### src/rtl/zpu_uart_bank_if.sv
// ZPU memory bus as seen by a peripheral: one-cycle read/write strobes,
// completion signalled by mem_busy dropping low for one cycle.
interface zpu_uart_bank_if;
  logic [31:0] mem_addr;
  logic [31:0] mem_write;
  logic        mem_writeEnable;
  logic        mem_readEnable;
  logic [31:0] mem_read;
  logic        mem_busy;

  modport master (output mem_addr, mem_write, mem_writeEnable, mem_readEnable,
                  input  mem_read, mem_busy);
  modport slave  (input  mem_addr, mem_write, mem_writeEnable, mem_readEnable,
                  output mem_read, mem_busy);
endinterface

### src/rtl/zpu_uart_bank.sv
// Multi-channel UART register bank on the ZPU bus: per-channel TX/RX FIFOs, divisor, IEN, overrun.
// Accesses ack one cycle after the strobe; a DATA write to a full TX FIFO stalls until a TX pop frees space.
module zpu_uart_bank #(
  parameter int          CHANNELS        = 2,
  parameter int          RX_DEPTH_LOG2   = 4,
  parameter int          TX_DEPTH_LOG2   = 4,
  parameter logic [15:0] DEFAULT_DIVISOR = 16'd434
) (
  input  logic                    clk,
  input  logic                    reset_in,
  zpu_uart_bank_if.slave          bus,
  output logic [8*CHANNELS-1:0]   uart_txdata,
  output logic [CHANNELS-1:0]     uart_txgo,
  input  logic [CHANNELS-1:0]     uart_txready,
  input  logic [8*CHANNELS-1:0]   uart_rxdata,
  input  logic [CHANNELS-1:0]     uart_rxint,
  output logic [16*CHANNELS-1:0]  uart_divisor,
  output logic                    irq
);
  localparam int RXD = 1 << RX_DEPTH_LOG2;
  localparam int TXD = 1 << TX_DEPTH_LOG2;

  typedef enum logic [1:0] {B_IDLE, B_STALL, B_ACK} bus_st_t;
  typedef enum logic {T_IDLE, T_WAIT} tx_st_t;

  // Per-channel views padded to four slots so the bus mux indexes by raw address bits.
  logic [3:0]       rx_ne, tx_full, tx_idle, ovr, irq_src;
  logic [3:0][7:0]  rx_head, rx_cnt8, tx_cnt8;
  logic [3:0][15:0] div;
  logic [3:0][1:0]  ien;
  logic [3:0]       tx_push, rx_pop, div_we, ien_we, ovr_clr;
  logic [7:0]       push_byte;

  bus_st_t     bus_st_q, bus_st_d;
  logic [31:0] rdat_q, rdat_d;
  logic [1:0]  lat_ch_q, lat_ch_d;
  logic [7:0]  lat_dat_q, lat_dat_d;
  logic        irq_q, irq_d;

  logic       sel, hit, strobe;
  logic [1:0] ch, rsel;
  logic       unused_bits;

  assign ch     = bus.mem_addr[5:4];
  assign rsel   = bus.mem_addr[3:2];
  assign sel    = (bus.mem_addr[31:28] == 4'hF) && (bus.mem_addr[7:6] == 2'b11);
  assign hit    = sel && ({1'b0, ch} < 3'(CHANNELS));
  assign strobe = bus.mem_writeEnable | bus.mem_readEnable;
  assign unused_bits = ^{bus.mem_addr[27:8], bus.mem_addr[1:0], bus.mem_write[31:17]};

  always_comb begin
    bus_st_d  = bus_st_q;
    rdat_d    = rdat_q;
    lat_ch_d  = lat_ch_q;
    lat_dat_d = lat_dat_q;
    tx_push   = '0;
    rx_pop    = '0;
    div_we    = '0;
    ien_we    = '0;
    ovr_clr   = '0;
    push_byte = bus.mem_write[7:0];
    irq_d     = |irq_src;
    case (bus_st_q)
      B_STALL: begin
        push_byte = lat_dat_q;
        if (!tx_full[lat_ch_q]) begin
          tx_push[lat_ch_q] = 1'b1;
          bus_st_d          = B_ACK;
        end
      end
      default: begin
        bus_st_d = B_IDLE;
        if (strobe) begin
          bus_st_d = B_ACK;
          rdat_d   = '0;
          if (bus.mem_writeEnable) begin
            if (hit) begin
              case (rsel)
                2'd0: begin
                  if (tx_full[ch]) begin
                    bus_st_d  = B_STALL;
                    lat_ch_d  = ch;
                    lat_dat_d = bus.mem_write[7:0];
                  end else begin
                    tx_push[ch] = 1'b1;
                  end
                end
                2'd1:    ovr_clr[ch] = bus.mem_write[16];
                2'd2:    div_we[ch]  = 1'b1;
                default: ien_we[ch]  = 1'b1;
              endcase
            end
          end else if (hit) begin
            case (rsel)
              2'd0: begin
                rdat_d     = {22'd0, rx_ne[ch], !tx_full[ch], rx_ne[ch] ? rx_head[ch] : 8'd0};
                rx_pop[ch] = rx_ne[ch];
              end
              2'd1:    rdat_d = {12'd0, tx_full[ch], tx_idle[ch], rx_ne[ch], ovr[ch],
                                 tx_cnt8[ch], rx_cnt8[ch]};
              2'd2:    rdat_d = {16'd0, div[ch]};
              default: rdat_d = {30'd0, ien[ch]};
            endcase
          end
        end
      end
    endcase
  end

  always_ff @(posedge clk or negedge reset_in) begin
    if (!reset_in) begin
      bus_st_q  <= B_IDLE;
      rdat_q    <= '0;
      lat_ch_q  <= '0;
      lat_dat_q <= '0;
      irq_q     <= 1'b0;
    end else begin
      bus_st_q  <= bus_st_d;
      rdat_q    <= rdat_d;
      lat_ch_q  <= lat_ch_d;
      lat_dat_q <= lat_dat_d;
      irq_q     <= irq_d;
    end
  end

  assign bus.mem_busy = (bus_st_q != B_ACK);
  assign bus.mem_read = rdat_q;
  assign irq          = irq_q;

  genvar c;
  generate
    for (c = 0; c < 4; c++) begin : g_ch
      if (c < CHANNELS) begin : g_on
        logic [7:0]               tx_mem_q [TXD];
        logic [7:0]               tx_mem_d [TXD];
        logic [7:0]               rx_mem_q [RXD];
        logic [7:0]               rx_mem_d [RXD];
        logic [TX_DEPTH_LOG2-1:0] tx_wp_q, tx_wp_d, tx_rp_q, tx_rp_d;
        logic [TX_DEPTH_LOG2:0]   tx_cnt_q, tx_cnt_d;
        logic [RX_DEPTH_LOG2-1:0] rx_wp_q, rx_wp_d, rx_rp_q, rx_rp_d;
        logic [RX_DEPTH_LOG2:0]   rx_cnt_q, rx_cnt_d;
        tx_st_t                   tx_st_q, tx_st_d;
        logic                     tx_wait_q, tx_wait_d, txgo_q, txgo_d, ovr_q, ovr_d, tx_pop, rx_push;
        logic [7:0]               txdata_q, txdata_d;
        logic [15:0]              div_q, div_d;
        logic [1:0]               ien_q, ien_d;

        // A push into a full RX FIFO is only accepted if the bus pops in the same cycle.
        assign rx_push = uart_rxint[c] && (!rx_cnt_q[RX_DEPTH_LOG2] || rx_pop[c]);

        always_comb begin
          tx_mem_d  = tx_mem_q;
          rx_mem_d  = rx_mem_q;
          tx_wp_d   = tx_wp_q;
          tx_rp_d   = tx_rp_q;
          rx_wp_d   = rx_wp_q;
          rx_rp_d   = rx_rp_q;
          tx_st_d   = tx_st_q;
          tx_wait_d = tx_wait_q;
          txdata_d  = txdata_q;
          txgo_d    = 1'b0;
          tx_pop    = 1'b0;
          ovr_d     = ovr_q;
          div_d     = div_q;
          ien_d     = ien_q;
          case (tx_st_q)
            T_IDLE: begin
              if ((tx_cnt_q != '0) && uart_txready[c]) begin
                tx_pop    = 1'b1;
                txgo_d    = 1'b1;
                txdata_d  = tx_mem_q[tx_rp_q];
                tx_rp_d   = tx_rp_q + 1'b1;
                tx_st_d   = T_WAIT;
                tx_wait_d = 1'b0;
              end
            end
            default: begin
              tx_wait_d = 1'b1;
              if (tx_wait_q) tx_st_d = T_IDLE;
            end
          endcase
          if (tx_push[c]) begin
            tx_mem_d[tx_wp_q] = push_byte;
            tx_wp_d           = tx_wp_q + 1'b1;
          end
          tx_cnt_d = tx_cnt_q + (TX_DEPTH_LOG2+1)'(tx_push[c]) - (TX_DEPTH_LOG2+1)'(tx_pop);
          if (rx_push) begin
            rx_mem_d[rx_wp_q] = uart_rxdata[8*c +: 8];
            rx_wp_d           = rx_wp_q + 1'b1;
          end
          if (rx_pop[c]) rx_rp_d = rx_rp_q + 1'b1;
          rx_cnt_d = rx_cnt_q + (RX_DEPTH_LOG2+1)'(rx_push) - (RX_DEPTH_LOG2+1)'(rx_pop[c]);
          if (ovr_clr[c]) ovr_d = 1'b0;
          if (uart_rxint[c] && !rx_push) ovr_d = 1'b1;
          if (div_we[c]) div_d = bus.mem_write[15:0];
          if (ien_we[c]) ien_d = bus.mem_write[1:0];
        end

        always_ff @(posedge clk) begin
          tx_mem_q <= tx_mem_d;
          rx_mem_q <= rx_mem_d;
        end

        always_ff @(posedge clk or negedge reset_in) begin
          if (!reset_in) begin
            tx_wp_q   <= '0;
            tx_rp_q   <= '0;
            tx_cnt_q  <= '0;
            rx_wp_q   <= '0;
            rx_rp_q   <= '0;
            rx_cnt_q  <= '0;
            tx_st_q   <= T_IDLE;
            tx_wait_q <= 1'b0;
            txgo_q    <= 1'b0;
            txdata_q  <= '0;
            ovr_q     <= 1'b0;
            div_q     <= DEFAULT_DIVISOR;
            ien_q     <= '0;
          end else begin
            tx_wp_q   <= tx_wp_d;
            tx_rp_q   <= tx_rp_d;
            tx_cnt_q  <= tx_cnt_d;
            rx_wp_q   <= rx_wp_d;
            rx_rp_q   <= rx_rp_d;
            rx_cnt_q  <= rx_cnt_d;
            tx_st_q   <= tx_st_d;
            tx_wait_q <= tx_wait_d;
            txgo_q    <= txgo_d;
            txdata_q  <= txdata_d;
            ovr_q     <= ovr_d;
            div_q     <= div_d;
            ien_q     <= ien_d;
          end
        end

        assign rx_ne[c]    = (rx_cnt_q != '0);
        assign tx_full[c]  = tx_cnt_q[TX_DEPTH_LOG2];
        assign tx_idle[c]  = (tx_cnt_q == '0) && uart_txready[c];
        assign ovr[c]      = ovr_q;
        assign rx_head[c]  = rx_mem_q[rx_rp_q];
        assign rx_cnt8[c]  = 8'(rx_cnt_q);
        assign tx_cnt8[c]  = 8'(tx_cnt_q);
        assign div[c]      = div_q;
        assign ien[c]      = ien_q;
        assign irq_src[c]  = (ien_q[0] & rx_ne[c]) | (ien_q[1] & tx_idle[c]);
        assign uart_txdata[8*c +: 8]   = txdata_q;
        assign uart_txgo[c]            = txgo_q;
        assign uart_divisor[16*c +: 16] = div_q;
      end else begin : g_off
        logic unused_ctl;
        assign unused_ctl = ^{tx_push[c], rx_pop[c], div_we[c], ien_we[c], ovr_clr[c]};
        assign rx_ne[c]   = 1'b0;
        assign tx_full[c] = 1'b0;
        assign tx_idle[c] = 1'b0;
        assign ovr[c]     = 1'b0;
        assign irq_src[c] = 1'b0;
        assign rx_head[c] = '0;
        assign rx_cnt8[c] = '0;
        assign tx_cnt8[c] = '0;
        assign div[c]     = '0;
        assign ien[c]     = '0;
      end
    end
  endgenerate
endmodule
### src/flat_wrapper.sv
// flat-port wrapper written by rule: the top's interface ports become plain ports
module zpu_uart_bank_flat 
#(
  parameter int          CHANNELS        = 2,
  parameter int          RX_DEPTH_LOG2   = 4,
  parameter int          TX_DEPTH_LOG2   = 4,
  parameter logic [15:0] DEFAULT_DIVISOR = 16'd434
)
  (clk, reset_in, uart_txdata, uart_txgo, uart_txready, uart_rxdata, uart_rxint, uart_divisor, irq, bus_mem_addr, bus_mem_write, bus_mem_writeEnable, bus_mem_readEnable, bus_mem_read, bus_mem_busy);
  zpu_uart_bank_if bus_i ();
  input  logic clk;
  input  logic reset_in;
  output logic [8*CHANNELS-1:0] uart_txdata;
  output logic [CHANNELS-1:0] uart_txgo;
  input  logic [CHANNELS-1:0] uart_txready;
  input  logic [8*CHANNELS-1:0] uart_rxdata;
  input  logic [CHANNELS-1:0] uart_rxint;
  output logic [16*CHANNELS-1:0] uart_divisor;
  output logic irq;
  input wire logic [$bits(bus_i.mem_addr)-1:0] bus_mem_addr;
  input wire logic [$bits(bus_i.mem_write)-1:0] bus_mem_write;
  input wire logic [$bits(bus_i.mem_writeEnable)-1:0] bus_mem_writeEnable;
  input wire logic [$bits(bus_i.mem_readEnable)-1:0] bus_mem_readEnable;
  output wire logic [$bits(bus_i.mem_read)-1:0] bus_mem_read;
  output wire logic [$bits(bus_i.mem_busy)-1:0] bus_mem_busy;
  assign bus_i.mem_addr = bus_mem_addr;
  assign bus_i.mem_write = bus_mem_write;
  assign bus_i.mem_writeEnable = bus_mem_writeEnable;
  assign bus_i.mem_readEnable = bus_mem_readEnable;
  assign bus_mem_read = bus_i.mem_read;
  assign bus_mem_busy = bus_i.mem_busy;
  zpu_uart_bank #(.CHANNELS(CHANNELS), .RX_DEPTH_LOG2(RX_DEPTH_LOG2), .TX_DEPTH_LOG2(TX_DEPTH_LOG2), .DEFAULT_DIVISOR(DEFAULT_DIVISOR)) u_core (.clk(clk), .reset_in(reset_in), .bus(bus_i), .uart_txdata(uart_txdata), .uart_txgo(uart_txgo), .uart_txready(uart_txready), .uart_rxdata(uart_rxdata), .uart_rxint(uart_rxint), .uart_divisor(uart_divisor), .irq(irq));
endmodule
### config.mk
export PLATFORM = ihp-sg13g2
export DESIGN_NAME = zpu_uart_bank_flat
export DESIGN_NICKNAME = d
export VERILOG_FILES = /design/src/rtl/zpu_uart_bank_if.sv /design/src/rtl/zpu_uart_bank.sv /design/src/flat_wrapper.sv
export SDC_FILE = /design/constraint.sdc
export NUM_CORES = 1
export LEC_CHECK = 0
export ABC_AREA = 1
export BUFFER_PORTS_ARGS = -buffer_cell sg13g2_buf_2
export CORE_MARGIN = 24
export CORE_UTILIZATION = 55
export DETAILED_ROUTE_END_ITERATION = 10
export PLACE_DENSITY = 0.87
export RECOVER_POWER = 100
export SLEW_MARGIN = 5
export SYNTH_ARGS = -nofsm -noshare
export SYNTH_HDL_FRONTEND = slang
export SYNTH_SLANG_ARGS = --single-unit
export TNS_END_PERCENT = 10
### constraint.sdc
create_clock -name clk -period 3.1 [get_ports clk]
set_input_delay 0.31 -clock clk [delete_from_list [all_inputs] [get_ports clk]]
set_output_delay 0.31 -clock clk [all_outputs]
set_load 0.01 [all_outputs]
Word-level counts from Yosys, hierarchy flattened
Index checks and enable logic that the tools add are counted.
{ "word_totals": {"reg_bits": 669, "input_bits": 88, "output_inout_bits": 84, "wordCells": 298} }
{ "op_classes": {"add_sub_neg": 16, "order_cmp": 17, "n_eq_ne": 7, "mux": 103, "bitwise": 20, "reduce_logical": 40} }
{ "op_table": {"columns": ["cell", "n"], "rows": [
  ["$bwmux 128", 4],
  ["$mux 8", 17],
  ["$bmux 8 s4", 4],
  ["$demux 8 s4", 4],
  ["$mux 2", 35],
  ["$mux 32", 2],
  ["$pmux 20 s3", 1],
  ["$bmux 8 s2", 3],
  ["$ge 5x5->1 const B", 8],
  ["$not 4->5", 8],
  ["$add 4x1->4 const B", 8],
  ["$bmux 16 s2", 1],
  ["$mux 1", 23],
  ["$add 5x1->5", 4],
  ["$lt 5x1->1 const B", 4],
  ["$reduce_bool 5->1", 4],
  ["$sub 5x1->5", 4],
  ["$logic_and 1x1->1", 16],
  ["$mux 16", 1],
  ["$bmux 1 s2", 5],
  ["$logic_not 5->1", 2],
  ["$reduce_bool 2->1", 4],
  ["$lt 2x3->1 const B", 2],
  ["$reduce_and 2->1", 3],
  ["other kinds (18)", 36]
]} }

Logic depth before layout (Yosys ltp)
Gate-level depths: netlist of run 1.
{ "depth": {"depth_word": 15, "depth_mapped": 19, "mapped_depth_nobuf": 15} }

Worst setup path before layout of run 1
Ideal clock, no wire load.
{ "synth_path": {"path_kind": "input to register", "startpoint": "input bus_mem_readEnable", "endpoint": "register u_core.g_ch[0].g_on.rx_mem_q[70] (netlist name)", "setup_ns": 0.126, "t_arrival_ns": 1.453, "required_time_ns": 2.974, "setup_slack_ns": 1.521, "stages": 17, "path_buffers": 4, "cell_sequence": "inv_2 -> nand2_1 -> nand2_2 -> buf_8 -> inv_8 -> nand2_2 -> nor2_2 -> nand2_2 -> nand2_2 -> nand2_2 -> buf_8 -> nor3_2 -> nand2_2 -> buf_8 -> buf_16 -> nand2_1 -> o21ai_1"} }
{ "synth_between": {"elab_chain_cells": 5} }
{ "synth_lines": {"columns": ["item", "line_no", "rtl"], "rows": [
  ["from (decl)", "flat_wrapper.sv:23", "input wire logic [$bits(bus_i.mem_readEnable)-1:0] bus_mem_readEnable;"],
  ["$or 1x1->1", "zpu_uart_bank.sv:48", "assign strobe = bus.mem_writeEnable | bus.mem_readEnable;"],
  ["$mux 2", "zpu_uart_bank.sv:73", "if (strobe) begin"],
  ["$mux 2", "zpu_uart_bank.sv:63", "case (bus_st_q)"],
  ["$logic_or 1x1->1", "zpu_uart_bank.sv:149", "assign rx_push = uart_rxint[c] && (!rx_cnt_q[RX_DEPTH_LOG2] || rx_pop[c]);"],
  ["$logic_and 1x1->1", "zpu_uart_bank.sv:149", null],
  ["to (signal assigned)", "zpu_uart_bank.sv:201", "rx_mem_q <= rx_mem_d;"],
  ["to (decl)", "zpu_uart_bank.sv:136", "logic [7:0] rx_mem_q [RXD];"]
]} }
Every way passes these cells.
A chain may end at the register's enable or synchronous reset.

Final worst setup path of run 1
{ "layout_path": {"startpoint": "register u_core.bus_st_q[1]", "endpoint": "register u_core.g_ch[1].g_on.tx_mem_q[120] (netlist name)"} }
{ "layout_between": {"elab_chain_cells": 3, "word_cells_on_any_way": 4, "cone_classes": "eq/ne (1); mux (3)"} }
{ "layout_lines": {"columns": ["item", "line_no", "rtl"], "rows": [
  ["from (decl)", "zpu_uart_bank.sv:34", "bus_st_t bus_st_q, bus_st_d;"],
  ["from (signal assigned)", "zpu_uart_bank.sv:118", "bus_st_q <= bus_st_d;"],
  ["$eq 2x1->1 *", "zpu_uart_bank.sv:63", null],
  ["$mux 8", "zpu_uart_bank.sv:63", null],
  ["$bwmux 128", "zpu_uart_bank.sv:183", "tx_mem_d[tx_wp_q] = push_byte;"],
  ["to (signal assigned)", "zpu_uart_bank.sv:200", "tx_mem_q <= tx_mem_d;"],
  ["to (decl)", "zpu_uart_bank.sv:134", "logic [7:0] tx_mem_q [TXD];"]
]} }
Mark *: on every way between the ends. The rest lies on a longest branch, timed or not.

==> impl_metrics.json, run 1 <==
{
  "drt_iter0_markers": 1826,
  "dp_hpwl_mm": 91.25,
  "violations": "fanout limit",
  "ctsHoldBuffers": 0,
  "layout_commonest_cell": "nand2_1",
  "num_io_pins": 172,
  "coreArea_um2": 104600,
  "path_class": "reg -> reg",
  "avgSynthCellArea_um2": 16.16,
  "die_width_um": 373.6,
  "drtAntennaViolNets": 0,
  "worstMarginPinSlew_ns": 0.6874,
  "arrival_ns": 2.71,
  "grt_pass1_wl_mm": 184.5,
  "powerDensity_nw_per_um2": 400.2,
  "vdd_drop_max_v": 0.008851,
  "port_buffers": 122,
  "rr_worst_depth": 13,
  "ys_seq_area_share_pct": 55.22,
  "min_path_type": "in -> reg",
  "dr.pass1.iters": 5,
  "start_util_pct": 55.75,
  "finalNetCount": 4463,
  "cts_num_sinks": 657,
  "grt_start_max_net_pins": 17,
  "final_cell_mix": "nand2_1, dfrbpq_1, o21ai_1, tiehi, buf_1",
  "die_y_um": 373.6,
  "vias": 26840,
  "viasPerCell": 6.116,
  "ys_seq_elements": 657,
  "clock_path_buffers": 3,
  "drv_fanout": 1,
  "cp-end-kind": "flip-flop",
  "grt_pass1_vias": 26200,
  "htreeDepth": 4,
  "ctsResizeCount": 0,
  "diodes": 0,
  "drc": 0,
  "finalHoldViolCount": 0,
  "grt.total_usage_pct": 11.20,
  "die_area_um2": 139500,
  "crit_fanout": 8,
  "cap_violations": 0,
  "root_buffer": "buf_16",
  "wl_per_cell_um": 27.71,
  "r2r_slack_ns": 0.60,
  "antenna_found_initial": 0,
  "ys_warn_count": 1,
  "wl_mm": 121.6,
  "place_congestion": 0.5181,
  "min_period_ns": 2.503,
  "worst_clock_skew_ns": 0.01167,
  "p_leak_nw": 2777,
  "status": "complete, but fails checks",
  "grt_overflow": 0,
  "drv_slew": 0,
  "startpoint": "u_core.bus_st_q[1]$_DFFE_PN0P_",
  "syn_to_final_growth_pct": 14.53,
  "synth_ff_type": "dfrbpq_1",
  "drive_above_1_share_pct": 4.649,
  "netlist_area_um2": 58290,
  "taps": 0,
  "reg2reg_from": "u_core.bus_st_q[1]$_DFFE_PN0P_",
  "maxSlewHeadroom_pct": 72.59,
  "setup_tns_ns": 0,
  "cp-endpoint": "u_core.g_ch[1].g_on.tx_mem_q[120]$_DFFE_PP_",
  "final_util_pct": 63.85,
  "rows": 85,
  "synth_cells": 3607,
  "setup_viol": 0,
  "synth_cell_type_count": 34,
  "r2r_end": "u_core.g_ch[1].g_on.tx_mem_q[120]$_DFFE_PP_",
  "clk_latency_ns": 0.35,
  "cp.required_ns": 3.31,
  "fmax_mhz": 399.5,
  "finalCritPeriodShare_pct": 80.75,
  "postCtsSetupBuffers": 0,
  "cts_made_buffers": 100,
  "cts_tree": "built",
  "holdWs_ns": 0.1341,
  "path_clk_slew_ns": 0.02,
  "rsz0062_at_grt": "false",
  "start_kind": "flip-flop"
}
-- logic make-up (layout without fill, tap and decap cells) --
| kind of cell | Yosys count | after routing | synth area share, % |
|---|---|---|---|
| xor gates and xnor gates | 42 | 42 | 1.046 |
| buffers and inverters | 531 | 790 | 8.622 |
| other | 2 | 524 | 0.02490 |
| DFF | 657 | 657 | 55.22 |
| and+or+nand+nor | 1448 | 1448 | 20.13 |
| AOI/OAI and AO/OA | 927 | 927 | 14.96 |
-- cell type report --
| type | instances | area, um2 |
|---|---|---|
| Clock buffer | 114 | 5171 |
| Sequential cell | 657 | 32190 |
| Clock inverter | 1 | 5.443 |
| Multi-Input combinational cell | 2417 | 20910 |
| Timing Repair Buffer | 488 | 3629 |
| Tie cell | 524 | 3803 |
| Inverter | 187 | 1052 |
| Fill cell | 5039 | 37800 |
-- sequential cells by signal, summed over array words and instances, names as in the netlist, 8 cells and up --
name	flops
u_core.g_ch.g_on.div_q	32
u_core.g_ch.g_on.rx_rp_q	8
u_core.g_ch.g_on.tx_cnt_q	10
u_core.g_ch.g_on.rx_mem_q	256
u_core.g_ch.g_on.rx_cnt_q	10
u_core.bus.mem_read	20
u_core.g_ch.g_on.rx_wp_q	8
u_core.g_ch.g_on.tx_wp_q	8
u_core.g_ch.g_on.tx_rp_q	8
u_core.lat_dat_q	8
u_core.g_ch.g_on.tx_mem_q	256
u_core.g_ch.g_on.txdata_q	16
-- power by group --
group | total [mW] | internal [mW] | switching [mW]
sequential | 14.7 | 14.0 | 0.712
combinational | 4.10 | 1.51 | 2.59
clock | 7.95 | 5.33 | 2.62
total | 26.7 | 20.8 | 5.92
-- worst min-delay path by stage --
stage | startpoint | endpoint | depth (start not counted) | slack (ns)
after global routing | bus_mem_write[10] | u_core.g_ch[1].g_on.div_q[10]$_DFFE_PN0P_ | 3 | 0.09
after floorplan | u_core.g_ch[0].g_on.tx_wait_q$_DFFE_PN0P_ | u_core.g_ch[0].g_on.tx_st_q$_DFF_PN0_ | 1 | 0.26
after CTS | bus_mem_write[10] | u_core.g_ch[1].g_on.div_q[10]$_DFFE_PN0P_ | 3 | 0.07
after detailed placement | u_core.g_ch[1].g_on.tx_wait_q$_DFFE_PN0P_ | u_core.g_ch[1].g_on.tx_st_q$_DFF_PN0_ | 1 | 0.27
after global placement | u_core.g_ch[0].g_on.tx_wait_q$_DFFE_PN0P_ | u_core.g_ch[0].g_on.tx_st_q$_DFF_PN0_ | 1 | 0.27
final | bus_mem_write[1] | u_core.g_ch[1].g_on.div_q[1]$_DFFE_PN1P_ | 2 | 0.13
-- per-layer routing --
metal	up-vias	track usage (%)	share of wire (%)	wire length (um)
Metal5	-	0	0.19	235
Metal3	1077	17.78	44	53460
Metal2	12320	27.76	50	60970
Metal1	13410	-	-	-
Metal4	24	0.2668	5.7	6944
-- worst max-delay path, cell delays in order (launching register included) --
cell      delay, ns
dfrbpq_1       0.18
nand2b_1       0.19
nand2_1        0.13
nor3_1         0.30
nand2_1        0.21
nand2_1        0.19
buf_1          0.19
inv_1          0.07
nor3_2         0.15
nand2_1        0.17
buf_1          0.18
buf_1          0.19
nand2_1        0.13
o21ai_1        0.08
-- metrics by stage --
step / cell area (um2) / instances / total power [mW] / setup WS, ns
4_1_cts: 67070 / 4388 / 26.68 / 0.9551
5_1_grt: 66760 / 4388 / 27.60 / 0.4055
3_3_place_gp: 61890 / 4273 / 18.51 / 0.8891
3_5_place_dp: 61890 / 4273 / 18.73 / 0.8178
2_1_floorplan: 62080 / 4129 / 17.58 / 1.521
6_report: 66760 / 4388 / 26.71 / 0.5969
-- Yosys cell counts, types with 22 or more instances --
cell	n	share of area, %
buf_4	68	1.7
a221oi_1	26	0.65
a22oi_1	58	1.1
a21oi_1	191	3.0
dfrbpq_1	657	55
inv_1	176	1.6
xnor2_1	29	0.72
nand2_2	52	0.97
nand2b_1	179	2.8
buf_2	61	0.95
o21ai_1	635	9.9
nor2_1	111	1.4
nand2_1	786	9.8
buf_1	184	2.3
nand3_1	239	3.7
nor3_1	22	0.34
No activity file was read; power rests on OpenSTA's default activity.
==> run 2: changes to the inputs <==
- ABC_AREA: 1 -> 0
- CORE_UTILIZATION: 55 -> 54
- PLACE_DENSITY: 0.87 -> 0.89
- clock period: 3.1 -> 2.2 ns (I/O delays scaled with it)
==> run 2 against run 1 <==
Effect of this change: the run still ends with fanout limit unresolved; clock power is 41% higher; first-iteration DRC count fell by 32%; via count decreased by 27%; register-to-register slack got worse by 0.37 ns; die area shrank 1.2%; highest routed layer unchanged.
==> impl_metrics.json, run 2 <==
{
  "final_cell_mix": "dfrbpq_1, mux2_1, tiehi, buf_1, mux4_1",
  "ys_seq_elements": 657,
  "cap_violations": 0,
  "start_kind": "input pin",
  "violations": "fanout limit",
  "fmax_mhz": 502.7,
  "coreArea_um2": 102600,
  "diodes": 0,
  "grt_start_max_net_pins": 17,
  "dp_hpwl_mm": 81.79,
  "r2r_slack_ns": 0.23,
  "synthMuxAreaShare_pct": 28.31,
  "synth_ff_type": "dfrbpq_1",
  "finalNetCount": 3102,
  "top_layer": "Metal5",
  "grt.total_usage_pct": 10.26,
  "reg2reg_from": "u_core.bus_st_q[0]$_DFFE_PN0P_",
  "port_buffers": 122,
  "netlist_area_um2": 56460,
  "hp-start": "bus_mem_write[4]",
  "powerDensity_nw_per_um2": 523.9,
  "synth_compound_area_share_pct": 3.016,
  "rsz0062_at_grt": "false",
  "maxSlewHeadroom_pct": 77.14,
  "wl_per_cell_um": 36.59,
  "arrival_ns": 2.21,
  "grt_pass1_wl_mm": 164.4,
  "switchingPower_mw": 5.983,
  "setup_tns_ns": 0,
  "synthTopCellsByArea": "dfrbpq_1, mux2_1, mux4_1",
  "htreeDepth": 4,
  "vdd_drop_max_v": 0.01201,
  "drv_fanout": 1,
  "swShare_pct": 17.33,
  "internal_power_mw": 28.53,
  "place_congestion": 0.5408,
  "synth_xor_area_share_pct": 1.157,
  "clk_latency_ns": 0.34,
  "synth_comb_area_leader": "multiplexers",
  "synth_cells": 2298,
  "cts_tree": "built",
  "wl_metal3_mm": 47.98,
  "cp-end-kind": "flip-flop",
  "wl_metal2_mm": 59.15,
  "yosysTopAreaCell": "dfrbpq_1",
  "synth_most_common_cell": "dfrbpq_1",
  "start_util_pct": 55.04,
  "postCtsSetupBuffers": 0,
  "synthSimpleGateAreaFrac_pct": 5.762,
  "fin_area_um2": 65880,
  "grt_overflow": 0,
  "drc": 0,
  "root_buffer": "buf_16",
  "clock_path_buffers": 3,
  "ys_seq_area_share_pct": 57.01,
  "worst_clock_skew_ns": 0.009136,
  "grt_pass1_vias": 20760,
  "top_regs": "u_core.g_ch.g_on.rx_mem_q (256), u_core.g_ch.g_on.tx_mem_q (256), u_core.g_ch.g_on.div_q (32)",
  "min_to": "u_core.g_ch[0].g_on.div_q[4]$_DFFE_PN1P_",
  "whs_path_depth": 2,
  "crit_fanout": 8,
  "final_util_pct": 64.23,
  "die_width_um": 371.3,
  "die_area_um2": 137900,
  "avgSynthCellArea_um2": 24.57,
  "rr_worst_depth": 8,
  "r2r_end": "u_core.g_ch[1].g_on.rx_mem_q[68]$_DFFE_PP_",
  "min_path_type": "in -> reg",
  "clockPowerShare_pct": 32.3,
  "drt_iter0_markers": 1245,
  "cts_num_sinks": 657,
  "antenna_found_initial": 0,
  "holdWs_ns": 0.07772,
  "min_period_ns": 1.989,
  "p_seq_share_pct": 54.6,
  "syn_to_final_growth_pct": 16.69,
  "combPwrFrac_pct": 13.1,
  "dr.pass1.iters": 5,
  "vias": 19720,
  "drive_above_1_share_pct": 5.880,
  "finalCritPeriodShare_pct": 90.42,
  "p_leak_nw": 2806,
  "path_class": "in -> reg",
  "ctsResizeCount": 0,
  "rows": 84,
  "synth_top_area_share_pct": 57.01,
  "wl_mm": 110.8,
  "synth_common_cells": "dfrbpq_1, mux2_1, buf_1",
  "ctsHoldBuffers": 1,
  "num_io_pins": 172,
  "drv_slew": 0,
  "viasPerCell": 6.515,
  "drtAntennaViolNets": 0,
  "finalHoldViolCount": 0,
  "ys_warn_count": 1,
  "setup_viol": 0,
  "taps": 0,
  "dpl_cell_area_um2": 60990,
  "path_clk_slew_ns": 0.03,
  "synth_cell_type_count": 38,
  "cts_made_buffers": 100,
  "status": "complete, but fails checks",
  "cp.required_ns": 2.42,
  "layout_commonest_cell": "dfrbpq_1",
  "worstMarginPinSlew_ns": 0.5732,
  "die_y_um": 371.3,
  "wl_metal4_mm": 3.597
}
==> run 2: cell types whose count changed in the layout (fill, tap and decap cells not counted), moves of 21 or more <==
| cell | change |
|---|---|
| a21oi_1 | -154 |
| a22oi_1 | -35 |
| buf_1 | -114 |
| inv_1 | -144 |
| mux2_1 | +612 |
| mux4_1 | +128 |
| nand2_1 | -730 |
| nand2_2 | -25 |
| nand2b_1 | -136 |
| nand3_1 | -210 |
| nor2_1 | -70 |
| nor4_1 | +21 |
| o21ai_1 | -543 |
==> run 2: per-layer routing <==
layer / up-vias / track usage (%)
Metal1: 9758 / -
Metal2: 9380 / 25.80
Metal3: 569 / 15.97
Metal4: 13 / 0.2478
Metal5: - / 0
==> run 2: kinds of logic (layout without fill, tap and decap cells) <==
logic type,after synthesis,after routing
other,2,524
AO/OA/AOI/OAI,172,172
flip-flops,657,657
buffers and inverters,332,539
multiplexers,740,740
AND/OR/NAND/NOR,350,350
XOR/XNOR,45,45
==> run 2: cell type report <==
type                            count  area, um2
Fill cell                        4357      36690
Sequential cell                   657      32190
Multi-Input combinational cell   1307      21530
Clock buffer                      114       5171
Tie cell                          524       3803
Timing Repair Buffer              388       2987
Inverter                           36      196.0
Clock inverter                      1      5.443
==> run 2: how the worst max path moves through the flow <==
stage | start | to | slack (ns) | cells after the start
floorplan | bus_mem_addr[5] | u_core.g_ch[1].g_on.rx_mem_q[80]$_DFFE_PP_ | 0.59 | 11
global placement | bus_mem_addr[28] | u_core.g_ch[1].g_on.rx_mem_q[114]$_DFFE_PP_ | 0.20 | 10
detailed placement | bus_mem_addr[5] | u_core.g_ch[1].g_on.tx_mem_q[67]$_DFFE_PP_ | 0.11 | 9
CTS | u_core.g_ch[0].g_on.tx_cnt_q[4]$_DFF_PN0_ | u_core.g_ch[1].g_on.tx_mem_q[67]$_DFFE_PP_ | 0.42 | 8
global route | u_core.bus_st_q[0]$_DFFE_PN0P_ | u_core.g_ch[1].g_on.rx_mem_q[68]$_DFFE_PP_ | 0.14 | 8
finish | bus_mem_addr[5] | u_core.g_ch[1].g_on.rx_mem_q[68]$_DFFE_PP_ | 0.21 | 9
==> run 2: power groups by stage <==
stage                     combinational (mW)  clock, mW  sequential [mW]
after floorplan                         3.98          0             18.5
after global placement                  4.31          0             18.8
after detailed placement                4.44          0             18.9
after CTS                               4.48       11.2             18.8
after global routing                    4.74       11.6             18.9
final                                   4.52       11.2             18.8
==> run 2: through the flow <==
step	power [mW]	std cells	worst slack, ns
6_report	34.52	3027	0.2108
5_1_grt	35.23	3027	0.1416
4_1_cts	34.46	3027	0.4190
3_5_place_dp	23.36	2911	0.1079
3_3_place_gp	23.16	2911	0.1959
2_1_floorplan	22.52	2820	0.5857
==> run 2: critical path, stage by stage <==
cell      delay [ns]
buf_2           0.11
nand3b_1        0.29
nor4_1          0.42
nand4_1         0.19
buf_1           0.18
a21o_1          0.24
nor3_1          0.17
buf_2           0.19
mux2_1          0.18
==> run 3: changes to the inputs <==
- CORE_UTILIZATION: 54 -> 55
- CTS_BUF_LIST: unset -> sg13g2_buf_2 sg13g2_buf_4 sg13g2_buf_8
- PLACE_DENSITY: 0.89 -> 0.9
==> run 3 against run 2 <==
Effect of this change: the flow still finishes with violations (fanout limit); flip-flop and latch count unchanged; total power decreased by 13%; sequential share of layout area increased by 1.7 points; largest cell class unchanged.
==> impl_metrics.json, run 3 (synthesis results as in run 2) <==
{
  "status": "complete, but fails checks",
  "violations": "fanout limit",
  "path_clk_slew_ns": 0.03,
  "crit_fanout": 8,
  "cp_common_cell": "buf_1",
  "final_cell_mix": "dfrbpq_1, mux2_1, tiehi, buf_1, mux4_1",
  "drive_above_1_share_pct": 5.776,
  "arrival_ns": 2.26,
  "dr.pass1.iters": 5,
  "start_util_pct": 55.54,
  "wl_mm": 107.4,
  "min_period_ns": 1.991,
  "grt_overflow": 0,
  "maxSlewHeadroom_pct": 81.96,
  "antenna_found_initial": 0,
  "grt_pass1_vias": 20760,
  "min_path_type": "in -> reg",
  "drv_fanout": 1,
  "grt_pass1_wl_mm": 160.6,
  "rsz0062_at_grt": "false",
  "place_congestion": 0.5265,
  "vias": 19790,
  "setup_tns_ns": 0,
  "viasPerCell": 6.493,
  "syn_to_final_growth_pct": 12.67,
  "postCtsSetupBuffers": 0,
  "setup_viol": 0,
  "worst_clock_skew_ns": 0.01602,
  "drt_iter0_markers": 1252,
  "die_y_um": 368.4,
  "die_area_um2": 135700,
  "fillCellCount": 4527,
  "cts_tree": "built",
  "fmax_mhz": 502.3,
  "drc": 0,
  "top_regs": "u_core.g_ch.g_on.rx_mem_q (256), u_core.g_ch.g_on.tx_mem_q (256), u_core.g_ch.g_on.div_q (32)",
  "start_kind": "input pin",
  "finalCritPeriodShare_pct": 90.50,
  "critPathMaxStageDelay_ns": 0.33,
  "crit_family": "simple AND/OR/NAND/NOR gates",
  "worst-path-buf-inv": 3,
  "wl_per_cell_um": 35.25,
  "multi_input_area_um2": 21510,
  "dp_hpwl_mm": 80.93,
  "taps": 0,
  "final_util_pct": 62.57,
  "vdd_drop_max_v": 0.007733,
  "drv_slew": 0,
  "coreArea_um2": 101700,
  "cts_made_buffers": 100,
  "worstMarginPinSlew_ns": 0.4524,
  "grt.total_usage_pct": 10.12,
  "crit_chain": "buf_1, nand3b_1, nor4_2, nand4_1, buf_1, a21oi_1, nand4_1, buf_1, mux2_1",
  "powerDensity_nw_per_um2": 472.6,
  "p_leak_nw": 2803,
  "r2r_slack_ns": 0.21,
  "crit_slowest_cell": "nand3b_1",
  "die_width_um": 368.4,
  "clk_latency_ns": 0.39,
  "num_io_pins": 172,
  "path_class": "in -> reg",
  "cap_violations": 0,
  "diodes": 0,
  "grt_start_max_net_pins": 17,
  "regArea_um2": 32190,
  "clock_path_buffers": 3,
  "cts_num_sinks": 657,
  "finalNetCount": 3122,
  "port_buffers": 122,
  "rows": 84,
  "htreeDepth": 4,
  "finalHoldViolCount": 0,
  "root_buffer": "buf_8",
  "cp-end-kind": "flip-flop",
  "cp.required_ns": 2.47,
  "layout_commonest_cell": "dfrbpq_1",
  "drtAntennaViolNets": 0
}
-- run 3: cell count changes in the layout (fill, tap and decap cells not counted), sizes merged --
cell         previous run  this run
dlygate4sd3             1        16
inv                    37        38
buf                   501       505
-- run 3: cell type report --
cell class,count,share of cell area [%]
multi-input cells,1307,33.81
repair buffers,408,5.074
tie cells,524,5.978
clock buffers,113,4.190
inverters,36,0.3081
clock inverters,2,0.03708
flip-flops and latches,657,50.60
-- run 3: worst paths after layout --
check | startpoint | endpoint | cells after the start
min reg2reg | u_core.bus.mem_read[14]$_DFFE_PN0P_ | u_core.bus.mem_read[14]$_DFFE_PN0P_ | 2
max | bus_mem_addr[5] | u_core.g_ch[1].g_on.rx_mem_q[33]$_DFFE_PP_ | 9
max reg2reg | u_core.bus_st_q[1]$_DFFE_PN0P_ | u_core.g_ch[0].g_on.rx_mem_q[7]$_DFFE_PP_ | 7
min | bus_mem_write[1] | u_core.g_ch[1].g_on.div_q[1]$_DFFE_PN1P_ | 2
max in group asynchronous | reset_in | u_core.g_ch[0].g_on.tx_rp_q[2]$_DFFE_PN0P_ | 4
min in group asynchronous | reset_in | u_core.bus.mem_read[17]$_DFFE_PN0P_ | 2
-- run 3: timing repair --
| item | CTS | global route |
|---|---|---|
| gates resized for setup | 0 | 0 |
| hold endpoints to repair | 13 | 8 |
| setup endpoints to repair | 0 | 0 |
| hold buffers | 10 | 6 |
-- run 3: metal layers --
layer   part of all wire, %  GRT usage, %  wire length [um]  up-vias
Metal5                0.028      0.009968                30        -
Metal4                  4.8        0.5340              5105        4
Metal3                   44         16.04             47280      661
Metal2                   51         24.82             55000     9322
Metal1                    -             -                 -     9798
-- run 3: metrics by stage --
stage	hold WS (ns)	power, mW	setup WS, ns	cells	instance area, um2
after CTS	0.001076	30.03	0.3740	3041	63890
after detailed placement	0.2769	23.36	0.02354	2916	61040
after global routing	0.004335	30.81	0.1081	3047	63610
after global placement	0.2727	23.16	0.09921	2916	61040
after floorplan	0.2594	22.52	0.5857	2820	60250
final	0.04229	30.06	0.2090	3047	63610
-- run 3: power breakdown --
group | switching (mW) | internal [mW] | total (mW)
clock | 2.98 | 3.78 | 6.76
combinational | 1.62 | 2.88 | 4.50
sequential | 0.689 | 18.1 | 18.8
total | 5.29 | 24.8 | 30.1
